===== config.mk =====
export PLATFORM = ihp-sg13g2
export DESIGN_NAME = display_scan_mux
export DESIGN_NICKNAME = d
export VERILOG_FILES = /design/src/rtl/display_scan_mux.sv
export SDC_FILE = /design/constraint.sdc
export NUM_CORES = 1
export LEC_CHECK = 0
export BUFFER_PORTS_ARGS = -buffer_cell sg13g2_buf_1
export CORE_MARGIN = 20
export CORE_UTILIZATION = 60
export CTS_BUF_LIST = sg13g2_buf_4
export DETAILED_ROUTE_END_ITERATION = 8
export HOLD_SLACK_MARGIN = 0.03
export MAX_ROUTING_LAYER = Metal4
export PLACE_DENSITY_LB_ADDON = 0.08
export SLEW_MARGIN = 5
export SYNTH_ARGS = -nofsm -noshare
export SYNTH_HDL_FRONTEND = slang
export SYNTH_SLANG_ARGS = --single-unit

===== constraint.sdc =====
create_clock -name clk -period 3.1 [get_ports clk]
set_input_delay 0.62 -clock clk [delete_from_list [all_inputs] [get_ports clk]]
set_output_delay 0.62 -clock clk [all_outputs]
set_load 0.05 [all_outputs]

===== src/rtl/display_scan_mux.sv =====
// Four-digit hex scan multiplexer feeding one shared 7-segment decoder.
// Each digit slot is a blanking gap followed by a prescaled drive period.
module display_scan_mux #(
    parameter int unsigned DIV_WIDTH  = 16,
    parameter int unsigned DIV_MAX    = 49999,
    parameter int unsigned GAP_CYCLES = 2
) (
    input  logic        clk,
    input  logic        rst,
    input  logic        load,
    input  logic [15:0] value,
    input  logic [3:0]  blank_mask,
    output logic        w,
    output logic        x,
    output logic        y,
    output logic        z,
    output logic [3:0]  an,
    output logic        frame_start
);

    typedef enum logic {
        BLANK = 1'b0,
        DRIVE = 1'b1
    } state_t;

    localparam logic [DIV_WIDTH-1:0] PRESC_LAST = DIV_WIDTH'(DIV_MAX);
    localparam logic [DIV_WIDTH-1:0] PRESC_ONE  = DIV_WIDTH'(1);
    localparam logic [7:0]           GAP_LAST   = 8'(GAP_CYCLES - 1);

    state_t               state_q, state_d;
    logic [15:0]          shadow_q, shadow_d;
    logic [1:0]           idx_q, idx_d;
    logic [DIV_WIDTH-1:0] presc_q, presc_d;
    logic [7:0]           gap_q, gap_d;
    logic [3:0]           nib_q, nib_d;
    logic [3:0]           an_q, an_d;
    logic                 fs_q, fs_d;

    // Next-state: slot sequencing, shadow capture and registered outputs
    always_comb begin
        state_d  = state_q;
        idx_d    = idx_q;
        presc_d  = presc_q;
        gap_d    = gap_q;
        fs_d     = 1'b0;
        shadow_d = load ? value : shadow_q;
        // Nibble follows the current index; the gap hides the one-cycle lag
        nib_d    = shadow_q[{idx_q, 2'b00} +: 4];

        unique case (state_q)
            BLANK: begin
                if (gap_q == GAP_LAST) begin
                    gap_d   = 8'd0;
                    presc_d = '0;
                    state_d = DRIVE;
                end else begin
                    gap_d = gap_q + 8'd1;
                end
            end
            DRIVE: begin
                if (presc_q == PRESC_LAST) begin
                    presc_d = '0;
                    idx_d   = idx_q + 2'd1;
                    state_d = BLANK;
                    fs_d    = (idx_q == 2'd3);
                end else begin
                    presc_d = presc_q + PRESC_ONE;
                end
            end
        endcase

        // Anode tracks the state being entered so it switches with the FSM
        if (state_d == DRIVE && !blank_mask[idx_d]) begin
            an_d = ~(4'b0001 << idx_d);
        end else begin
            an_d = 4'b1111;
        end
    end

    // State and output registers with synchronous reset
    always_ff @(posedge clk) begin
        if (rst) begin
            state_q  <= BLANK;
            shadow_q <= 16'h0000;
            idx_q    <= 2'd0;
            presc_q  <= '0;
            gap_q    <= 8'd0;
            nib_q    <= 4'b0000;
            an_q     <= 4'b1111;
            fs_q     <= 1'b0;
        end else begin
            state_q  <= state_d;
            shadow_q <= shadow_d;
            idx_q    <= idx_d;
            presc_q  <= presc_d;
            gap_q    <= gap_d;
            nib_q    <= nib_d;
            an_q     <= an_d;
            fs_q     <= fs_d;
        end
    end

    assign {w, x, y, z} = nib_q;
    assign an           = an_q;
    assign frame_start  = fs_q;

endmodule


==> metrics.md, run 1 <==
| Metric | Value |
|---|---|
| RSZ-0062 raised after global routing | `false` |
| CTS clock-pin slew for the worst setup and hold paths | `50 ps` |
| Post-CTS Hold Buffers | `0` |
| Gate Count Post-Synth | `258` |
| Pin count of the biggest net entering global routing | `9` |
| Initial antenna violation count | `0` |
| Syn avg cell area | `17.6 µm²` |
| Postcts setup bufs | `0` |
| Num ports | `32` |
| WL Metal3 | `2900 µm` |
| Area Growth Syn to Fin | `16.9%` |
| Area contributors post-synth | `dfrbpq_1, a21oi_1, nand2_1, nand2b_1, nor2_1` |
| CTS tree | `built` |
| Drt pass-1 iters | `4` |
| Buf/Inv on CP | `1` |
| Critical Path Start Type | `flip-flop` |
| Crit path max-delay cell type | `nand4_1` |
| Core area | `7220 µm²` |
| Global route overflow | `0` |
| Cell area power density | `240 nW/µm²` |
| DR WL Metal4 | `114 µm` |
| Hold Fails Final Rpt | `0` |
| # diodes | `0` |
| Drc violations | `0` |
| Final clock skew | `6.07 ps` |
| Dpl ws | `1520 ps` |
| Slack of the critical path | `1680 ps` |
| Sequential area share after synthesis | `56.0%` |
| First-pass GRT wire length | `11,200 µm` |
| CP Class | `flip-flop to flip-flop` |
| Deepest clock path buffer count | `2` |
| Share of layout cells above drive strength 1 | `3.09%` |
| Initial DRC count | `74` |
| CP max stage delay | `310 ps` |
| Tcrit/Tclk final | `45.7%` |
| Port Buffers | `31` |
| Seq cells post-synth | `52` |
| Slew Limit Fails | `0` |
| Die H | `127 µm` |
| Yosys warnings | `1` |
| Final setup fails | `0` |
| Max IR drop VDD | `1.65 mV` |
| Post-DRT Antenna Nets | `0` |
| Post-synth top area share | `56.0%` |
| Synth area leader | `dfrbpq_1` |
| Wl on Metal2 | `3790 µm` |
| Vias in the first global route | `1,966` |
| Worst slew margin | `85.5%` |
| CTS Sinks | `52` |
| CTS buffer count | `9` |
| Vias post-DR | `1,915` |
| Post-detailed-route wirelength per cell | `19.1 µm` |
| Cell leakage power | `138 nW` |
| Die footprint | `16,100 µm²` |
| DP HPWL | `5430 µm` |
| Status | `complete, no violations` |
| Worst Hold Class | `flip-flop to flip-flop` |
| Number of vias per cell | `5.38` |
| Mapped cell area | `4550 µm²` |
| CP Capture Type | `flip-flop` |
| WP data required | `3210 ps` |
| Root Buffer | `buf_4` |
| PostCTS Resize Cnt | `0` |
| Worst-margin pin slew | `364 ps` |
| F_max | `705 MHz` |
| Gp weighted congestion | `0.628` |
| Critical Path AT | `1530 ps` |
| Routed WL | `6810 µm` |
| Clock Latency Late Sink | `230 ps` |
| Min cycle time layout | `1420 ps` |
| Global Route Usage Sum | `8.63%` |
| H-tree levels | `3` |
| Crit path cell chain | `nand4_1 -> nor4_2 -> and4_1 -> or3_2 -> inv_1 -> nand3_1` |
| Max FO, Critical Path | `5` |
| Die Width | `127 µm` |
| Tap Count | `0` |
| Unique cell type count in the Yosys netlist | `30` |
| Max-fanout violation count | `0` |
| Nets | `377` |
| Initial Util | `62.9%` |
| Max Cap Viol | `0` |
| TNS Setup | `0 ps` |
| Delay-heaviest family, CP | `simple AND/OR/NAND/NOR gates` |
| Row count | `22` |
metal layers:
metal	share of wire, %	global-route usage (%)
Metal5	0	-
Metal4	1.7	0
Metal3	43	9.36
Metal2	56	16.3
registers in the layout (all words and copies together) (netlist names):
name	count
gap_q	8
an	4
idx_q	2
presc_q	16
state_q	1
nib_q	4
shadow_q	16
frame_start	1
worst reg2reg max path: stages, from the launching register on:
cell	delay, ps
dfrbpq_1	230
nand4_1	310
nor4_2	240
and4_1	280
or3_2	150
inv_1	40
nand3_1	40
cells in the final DEF, fill, tap and decap left out, drive strengths merged, types with 6 or more instances in the layout:
cell type	count
buf	54
dfrbpq	52
tiehi	52
nand2	28
a21oi	26
nor2	23
nand2b	20
nand3	18
inv	17
nor3	7
xor2	7
o21ai	6
and2	6
final timing paths:
kind                                                 from                         to  slack, ps  cells after the start
worst max-delay path              presc_q[1]$_SDFFE_PP0P_           an[2]$_SDFF_PP1_       1680                      6
worst max register to register    presc_q[1]$_SDFFE_PP0P_           an[2]$_SDFF_PP1_       1680                      6
worst min register to register  shadow_q[15]$_SDFFE_PP0P_  shadow_q[15]$_SDFFE_PP0P_        310                      2
worst min-delay path            shadow_q[15]$_SDFFE_PP0P_  shadow_q[15]$_SDFFE_PP0P_        310                      2
through the flow:
| step | total power, mW | area, µm² | instances | hold WS (ps) | utilization, % |
|---|---|---|---|---|---|
| floorplan | 1.01 | 4920 | 309 | 272 | - |
| global placement | 1.04 | 5160 | 343 | 294 | 71.5 |
| detailed placement | 1.04 | 5160 | 343 | 297 | 71.5 |
| CTS | 1.29 | 5320 | 356 | 312 | 73.6 |
| global route | 1.33 | 5320 | 356 | 330 | 73.6 |
| finish | 1.28 | 5320 | 356 | 308 | 73.6 |
cell type report:
| type | instances | area (µm²) |
|---|---|---|
| Clock buffer | 9 | 131 |
| Fill cell | 342 | 1910 |
| Tie cell | 52 | 377 |
| Inverter | 13 | 70.8 |
| Multi-Input combinational cell | 181 | 1840 |
| Clock inverter | 4 | 21.8 |
| Timing Repair Buffer | 45 | 327 |
| Sequential cell | 52 | 2550 |
report_power, final:
group | switching [mW] | total (mW) | internal [mW]
clock network | 0.136 | 0.247 | 0.111
logic | 0.0585 | 0.0923 | 0.0338
registers | 0.0108 | 0.938 | 0.927
total | 0.205 | 1.28 | 1.07
Yosys cell counts:
library cell / instances
a21oi_1: 26
and2_1: 6
or4_1: 2
a21o_1: 2
tiehi: 1
a221oi_1: 1
or3_1: 1
nand2_1: 28
nand3_1: 18
nand3b_1: 1
nor2b_1: 3
nor3_1: 7
dfrbpq_1: 52
nand4_1: 4
mux2_1: 3
o21ai_1: 6
or2_1: 2
or3_2: 1
and3_1: 1
nor4_2: 1
nor4_1: 4
xnor2_1: 5
and4_1: 2
xor2_1: 7
buf_1: 11
mux4_1: 4
inv_1: 13
nand2b_1: 20
a22oi_1: 3
nor2_1: 23
cell families (layout without fill, tap and decap cells):
logic type	count (synthesis)	in the layout	synth area share, %
AO/OA/AOI/OAI	38	38	7.98
AND/OR/NAND/NOR	124	124	24.1
buffers and inverters	24	71	3.31
other	1	52	0.160
flip-flops	52	52	56.0
multiplexers	7	7	4.55
XOR/XNOR	12	12	3.83
(Power assumes the default switching activity.)
==> inputs of run 2 (changes only) <==
--- a/config.mk
+++ b/config.mk
@@ -7,7 +7,7 @@
 export LEC_CHECK = 0
 export BUFFER_PORTS_ARGS = -buffer_cell sg13g2_buf_1
 export CORE_MARGIN = 20
-export CORE_UTILIZATION = 60
+export CORE_UTILIZATION = 53
 export CTS_BUF_LIST = sg13g2_buf_4
 export DETAILED_ROUTE_END_ITERATION = 8
 export HOLD_SLACK_MARGIN = 0.03
==> constraint.sdc (replaced) <==
create_clock -name clk -period 1.18 [get_ports clk]
set_input_delay 0.236 -clock clk [delete_from_list [all_inputs] [get_ports clk]]
set_output_delay 0.236 -clock clk [all_outputs]
set_load 0.05 [all_outputs]
==> run 2 against run 1 <==
  * Design area is 4.9% higher
  * First-iteration DRC count is 38% higher
  * Utilization is 3.9 points lower
  * Largest power group unchanged
  * Flip-flop and latch count stayed put
  * Routed wire length is 5.1% higher
  * Global-route usage is 0.46 points lower
  * Worst hold slack worse by 140 ps
  * Register-to-register slack worse by 1600 ps
  * Highest routed layer unchanged
  * Critical endpoint is now presc_q[8]$_SDFFE_PP0P_
==> metrics.md, run 2 (synthesis gave the netlist of run 1 again) <==
| Metric | Value |
|---|---|
| Status | `complete, no violations` |
| Cell leakage power | `175 nW` |
| Initial Util | `56.7%` |
| Largest registers | `presc_q (16), shadow_q (16), gap_q (8)` |
| Max-fanout violation count | `0` |
| CTS tree | `built` |
| Nets | `405` |
| Drc violations | `0` |
| Register area | `2550 µm²` |
| Slew Limit Fails | `0` |
| Worst-margin pin slew | `224 ps` |
| Cell area after layout | `5580 µm²` |
| Initial DRC count | `102` |
| DP HPWL | `5620 µm` |
| Port Buffers | `31` |
| Die footprint | `17,600 µm²` |
| Post-DRT Antenna Nets | `0` |
| Number of vias per cell | `5.22` |
| Area Growth Syn to Fin | `22.7%` |
| Global route overflow | `0` |
| Max IR drop VDD | `5.91 mV` |
| Gp weighted congestion | `0.605` |
| Die Width | `133 µm` |
| Core area | `8010 µm²` |
| Critical Path Most Common Cell | `a21oi_1` |
| Global Route Usage Sum | `8.17%` |
| Drt pass-1 iters | `4` |
| CP max stage delay | `190 ps` |
| F_max | `878 MHz` |
| Vias post-DR | `2,005` |
| Tap Count | `0` |
| First-pass GRT wire length | `11,600 µm` |
| Num ports | `32` |
| Critical Path AT | `1260 ps` |
| CP Capture Type | `flip-flop` |
| Crit path max-delay cell type | `dfrbpq_1` |
| Post-detailed-route wirelength per cell | `18.6 µm` |
| Clock Latency Late Sink | `230 ps` |
| Most frequent cells in the layout | `buf_1, tiehi, dfrbpq_1` |
| Tcrit/Tclk final | `96.5%` |
| Max Cap Viol | `0` |
| # diodes | `0` |
| CP Class | `flip-flop to flip-flop` |
| Share of layout cells above drive strength 1 | `6.25%` |
| Die H | `133 µm` |
| Power Total | `3.40 mW` |
| Row count | `23` |
| RSZ-0062 raised after global routing | `true` |
| Commonest non-fill, non-tap cell in the layout | `buf_1` |
| Root Buffer | `buf_4` |
| Pin count of the biggest net entering global routing | `9` |
| CTS clock-pin slew for the worst setup and hold paths | `50 ps` |
| Area occupied by multi-input gates | `1880 µm²` |
| Cell area power density | `609 nW/µm²` |
| Initial antenna violation count | `0` |
| Crit path cell chain | `nand4_1 -> nor4_2 -> a21oi_1 -> buf_1 -> a21oi_1 -> a21oi_1` |
| Deepest clock path buffer count | `2` |
| WP data required | `1300 ps` |
| H-tree levels | `3` |
| Max FO, Critical Path | `4` |
| Worst slew margin | `91.1%` |
| CTS Sinks | `52` |
| Critical Path Start Type | `flip-flop` |
| Hold Fails Final Rpt | `0` |
| Placed cell areas | `5340 µm²` |
| Routed WL | `7150 µm` |
| Worst Hold Class | `input pin to flip-flop` |
| Min cycle time layout | `1140 ps` |
| Fillers | `380` |
| Final setup fails | `0` |
| CTS buffer count | `9` |
| Final clock skew | `3.94 ps` |
| Vias in the first global route | `2,068` |
==> run 2: worst max-delay path: cells and delay by family (launching register included) <==
family,cells,cell delay (ps)
AND/OR/NAND/NOR,2,370
buffers and inverters,1,130
flip-flops,1,190
AO/OA/AOI/OAI,3,330
==> run 2: path summary, 6_finish.rpt <==
check,start,endpoint,slack (ps),cells after the start
min reg2reg,presc_q[15]$_SDFFE_PP0P_,presc_q[15]$_SDFFE_PP0P_,310,1
min,value[3],shadow_q[3]$_SDFFE_PP0P_,170,3
max,presc_q[0]$_SDFFE_PP0P_,presc_q[8]$_SDFFE_PP0P_,40,6
max reg2reg,presc_q[0]$_SDFFE_PP0P_,presc_q[8]$_SDFFE_PP0P_,40,6
==> run 2: per-layer routing <==
metal   wire, µm  global-route usage (%)  up-vias  share of wire, %
Metal5         0                       -        -                 0
Metal4        39                       0        0              0.55
Metal3      3220                    9.56       16                45
Metal2      3890                    14.5      866                54
Metal1         -                       -     1123                 -
==> run 2: where the power goes <==
group	internal [mW]	total (mW)	switching, mW
logic	0.111	0.271	0.160
registers	2.44	2.47	0.0295
clock network	0.291	0.659	0.367
total	2.84	3.40	0.557
==> run 2: metrics by stage <==
step	util, %	hold slack [ps]	setup TNS, ps	worst slack, ps	instances
floorplan	-	272	0	6.92	309
global placement	66.7	295	0	5.89	367
detailed placement	66.7	300	-58.4	-27.9	367
CTS	68.8	155	0	6.48	381
global route	69.6	152	-230	-42.5	384
finish	69.6	167	0	41.5	384
==> run 2: what timing repair did <==
item                                    4_1_cts  5_1_grt
endpoints found under the setup margin        4       15
hold buffers                                  0        0
pin swaps                                     1        8
gates cloned                                  0        0
setup buffers                                 1        3
gates resized for setup                       1        9
==> run 2: area by class of cell <==
class	count	share of cell area, %
Clock inverter	4	0.390
Multi-Input combinational cell	181	33.8
Clock buffer	9	2.34
Sequential cell	52	45.7
Tie cell	52	6.76
Timing Repair Buffer	73	9.76
Inverter	13	1.30
==> inputs of run 3 (changes only) <==
--- a/config.mk
+++ b/config.mk
@@ -7,7 +7,7 @@
 export LEC_CHECK = 0
 export BUFFER_PORTS_ARGS = -buffer_cell sg13g2_buf_1
 export CORE_MARGIN = 20
-export CORE_UTILIZATION = 53
+export CORE_UTILIZATION = 45
 export CTS_BUF_LIST = sg13g2_buf_4
 export DETAILED_ROUTE_END_ITERATION = 8
 export HOLD_SLACK_MARGIN = 0.03
==> run 3 against run 2 <==
  * Utilization fell by 11 points
  * Routed wire length rose by 2.4%
  * Critical path depth stayed put
  * Design area is essentially flat
  * Setup slack improved by 19 ps
  * Sequential power about the same
  * Maximum frequency up 1.7%
  * Highest routed layer unchanged
==> metrics.md, run 3 (synthesis gave the netlist of run 1 again) <==
| Metric | Value |
|---|---|
| Area occupied by multi-input gates | `1910 µm²` |
| Global Route Usage Sum | `7.33%` |
| Initial antenna violation count | `0` |
| Tap Count | `0` |
| H-tree levels | `3` |
| Reg2Reg Depth | `6` |
| Tcrit/Tclk final | `94.9%` |
| Clock Latency Late Sink | `230 ps` |
| HP Start | `value[8]` |
| Final setup fails | `0` |
| Max IR drop VDD | `6.22 mV` |
| CTS tree | `built` |
| CTS Sinks | `52` |
| Fillers | `525` |
| Worst Hold Class | `input pin to flip-flop` |
| Drt pass-1 iters | `4` |
| Register-to-register setup slack | `60 ps` |
| # diodes | `0` |
| CP max stage delay | `250 ps` |
| Sw Share | `16.6%` |
| RSZ-0062 raised after global routing | `true` |
| Most frequent cells in the layout | `buf_1, tiehi, dfrbpq_1` |
| Vias in the first global route | `2,058` |
| Cell leakage power | `261 nW` |
| First-pass GRT wire length | `11,800 µm` |
| Post-CTS Hold Buffers | `0` |
| CP Class | `flip-flop to flip-flop` |
| CTS buffer count | `9` |
| Crit path max-delay cell type | `and4_2` |
| Worst Hold Path Cells | `3` |
| Nets | `403` |
| Power share of the combinational group | `8.2%` |
| Routed WL | `7320 µm` |
| Max FO, Critical Path | `5` |
| CTS clock-pin slew for the worst setup and hold paths | `50 ps` |
| FF-to-FF End | `idx_q[0]$_SDFF_PP0_` |
| Worst r2r src | `presc_q[9]$_SDFFE_PP0P_` |
| GRT Metal3 Usage | `8.45%` |
| GRT busiest layer | `Metal2` |
| Core area | `9480 µm²` |
| Area Growth Syn to Fin | `22.8%` |
| Internal power component | `2.84 mW` |
| Layout Cells excl Fill | `382` |
| Global route overflow | `0` |
| Root Buffer | `buf_4` |
| Post-DRT Antenna Nets | `0` |
| Largest registers | `presc_q (16), shadow_q (16), gap_q (8)` |
| Share of power burned in registers | `72.3%` |
| F_max | `893 MHz` |
| Number of vias per cell | `5.12` |
| Placed cells | `365` |
| Hold Fails Final Rpt | `0` |
| Grt Metal4 use | `0%` |
| Die Width | `141 µm` |
| Critical Path Start Type | `flip-flop` |
| Commonest non-fill, non-tap cell in the layout | `buf_1` |
| Row count | `25` |
| Num ports | `32` |
| Power share of the clock group | `19.5%` |
| Deepest clock path buffer count | `2` |
| WP data required | `1290 ps` |
| Final clock skew | `7.65 ps` |
| Metal2 usage | `13.2%` |
| Initial DRC count | `101` |
| Port Buffers | `31` |
| Max-fanout violation count | `0` |
| Hold Path Sink | `shadow_q[8]$_SDFFE_PP0P_` |
| Vias post-DR | `1,955` |
| Initial Util | `48.0%` |
| Pin count of the biggest net entering global routing | `9` |
| Status | `complete, no violations` |
| Cell area power density | `609 nW/µm²` |
| Die footprint | `19,700 µm²` |
| Register area | `2550 µm²` |
| Sw power | `0.565 mW` |
| Die H | `141 µm` |
| Slew Limit Fails | `0` |
| Worst-margin pin slew | `233 ps` |
| Share of layout cells above drive strength 1 | `7.07%` |
| Worst slew margin | `90.7%` |
| Critical Path AT | `1230 ps` |
| DP HPWL | `5680 µm` |
| Post-detailed-route wirelength per cell | `19.2 µm` |
| Gp weighted congestion | `0.623` |
| Max Cap Viol | `0` |
| Fin Hold WS | `168 ps` |
| CP Capture Type | `flip-flop` |
| Min cycle time layout | `1120 ps` |
| Crit path cell chain | `nand3_1 -> nor3_1 -> and4_2 -> buf_1 -> xnor2_1 -> nor2_1` |
| Drc violations | `0` |
[run 3: cell count changes in the layout (fill, tap and decap cells not counted), sizes merged]
cell | previous run | this run
buf | 82 | 80
[run 3: metal layers]
metal,wire [µm],vias to the layer above
Metal1,-,1116
Metal2,3970,821
Metal5,0,-
Metal3,3250,18
Metal4,108,0
[run 3: worst max-delay path by stage]
stage / from / to / depth (start not counted)
2_1_floorplan: presc_q[0]$_SDFFE_PP0P_ / presc_q[6]$_SDFFE_PP0P_ / 5
3_3_place_gp: gap_q[3]$_SDFFE_PP0N_ / an[1]$_SDFF_PP1_ / 5
3_5_place_dp: gap_q[3]$_SDFFE_PP0N_ / an[1]$_SDFF_PP1_ / 5
4_1_cts: presc_q[3]$_SDFFE_PP0P_ / an[2]$_SDFF_PP1_ / 6
5_1_grt: presc_q[9]$_SDFFE_PP0P_ / an[2]$_SDFF_PP1_ / 6
6_report: presc_q[9]$_SDFFE_PP0P_ / idx_q[0]$_SDFF_PP0_ / 6
[run 3: critical path, delay by kind of cell, from the launching register on]
| family | cells | cell delay [ps] |
|---|---|---|
| flip-flops | 1 | 230 |
| AND/OR/NAND/NOR | 4 | 600 |
| XOR/XNOR | 1 | 80 |
| buffers and inverters | 1 | 90 |
[run 3: power by group through the flow]
stage	sequential [mW]	combinational, mW	clock (mW)
3_5_place_dp	2.49	0.265	0
2_1_floorplan	2.50	0.166	0
4_1_cts	2.46	0.266	0.693
5_1_grt	2.46	0.315	0.745
6_report	2.46	0.279	0.662
3_3_place_gp	2.49	0.263	0
[run 3: repair_timing]
action | CTS | global route
hold endpoints to repair | 0 | 0
setup endpoints to repair | 4 | 16
pin swaps | 1 | 7
gates resized for setup | 1 | 15
setup buffers | 0 | 4
[run 3: metrics by stage]
stage	setup WS [ps]	power [mW]	TNS, ps	utilization, %	area (µm²)
floorplan	6.92	2.67	0	-	4920
global placement	-6.22	2.76	-11.0	56.2	5320
detailed placement	-21.9	2.76	-33.2	56.2	5320
CTS	12.1	3.42	0	57.9	5490
global route	-25.3	3.52	-69.3	58.9	5580
finish	60.3	3.40	0	58.9	5580
[run 3: final cells by class]
cell class | count | share of cell area (%)
inverter | 13 | 1.27
clock inverter | 4 | 0.390
multi-input combinational | 181 | 34.2
sequential | 52 | 45.7
timing repair buffer | 71 | 9.32
tie | 52 | 6.76
clock buffer | 9 | 2.34
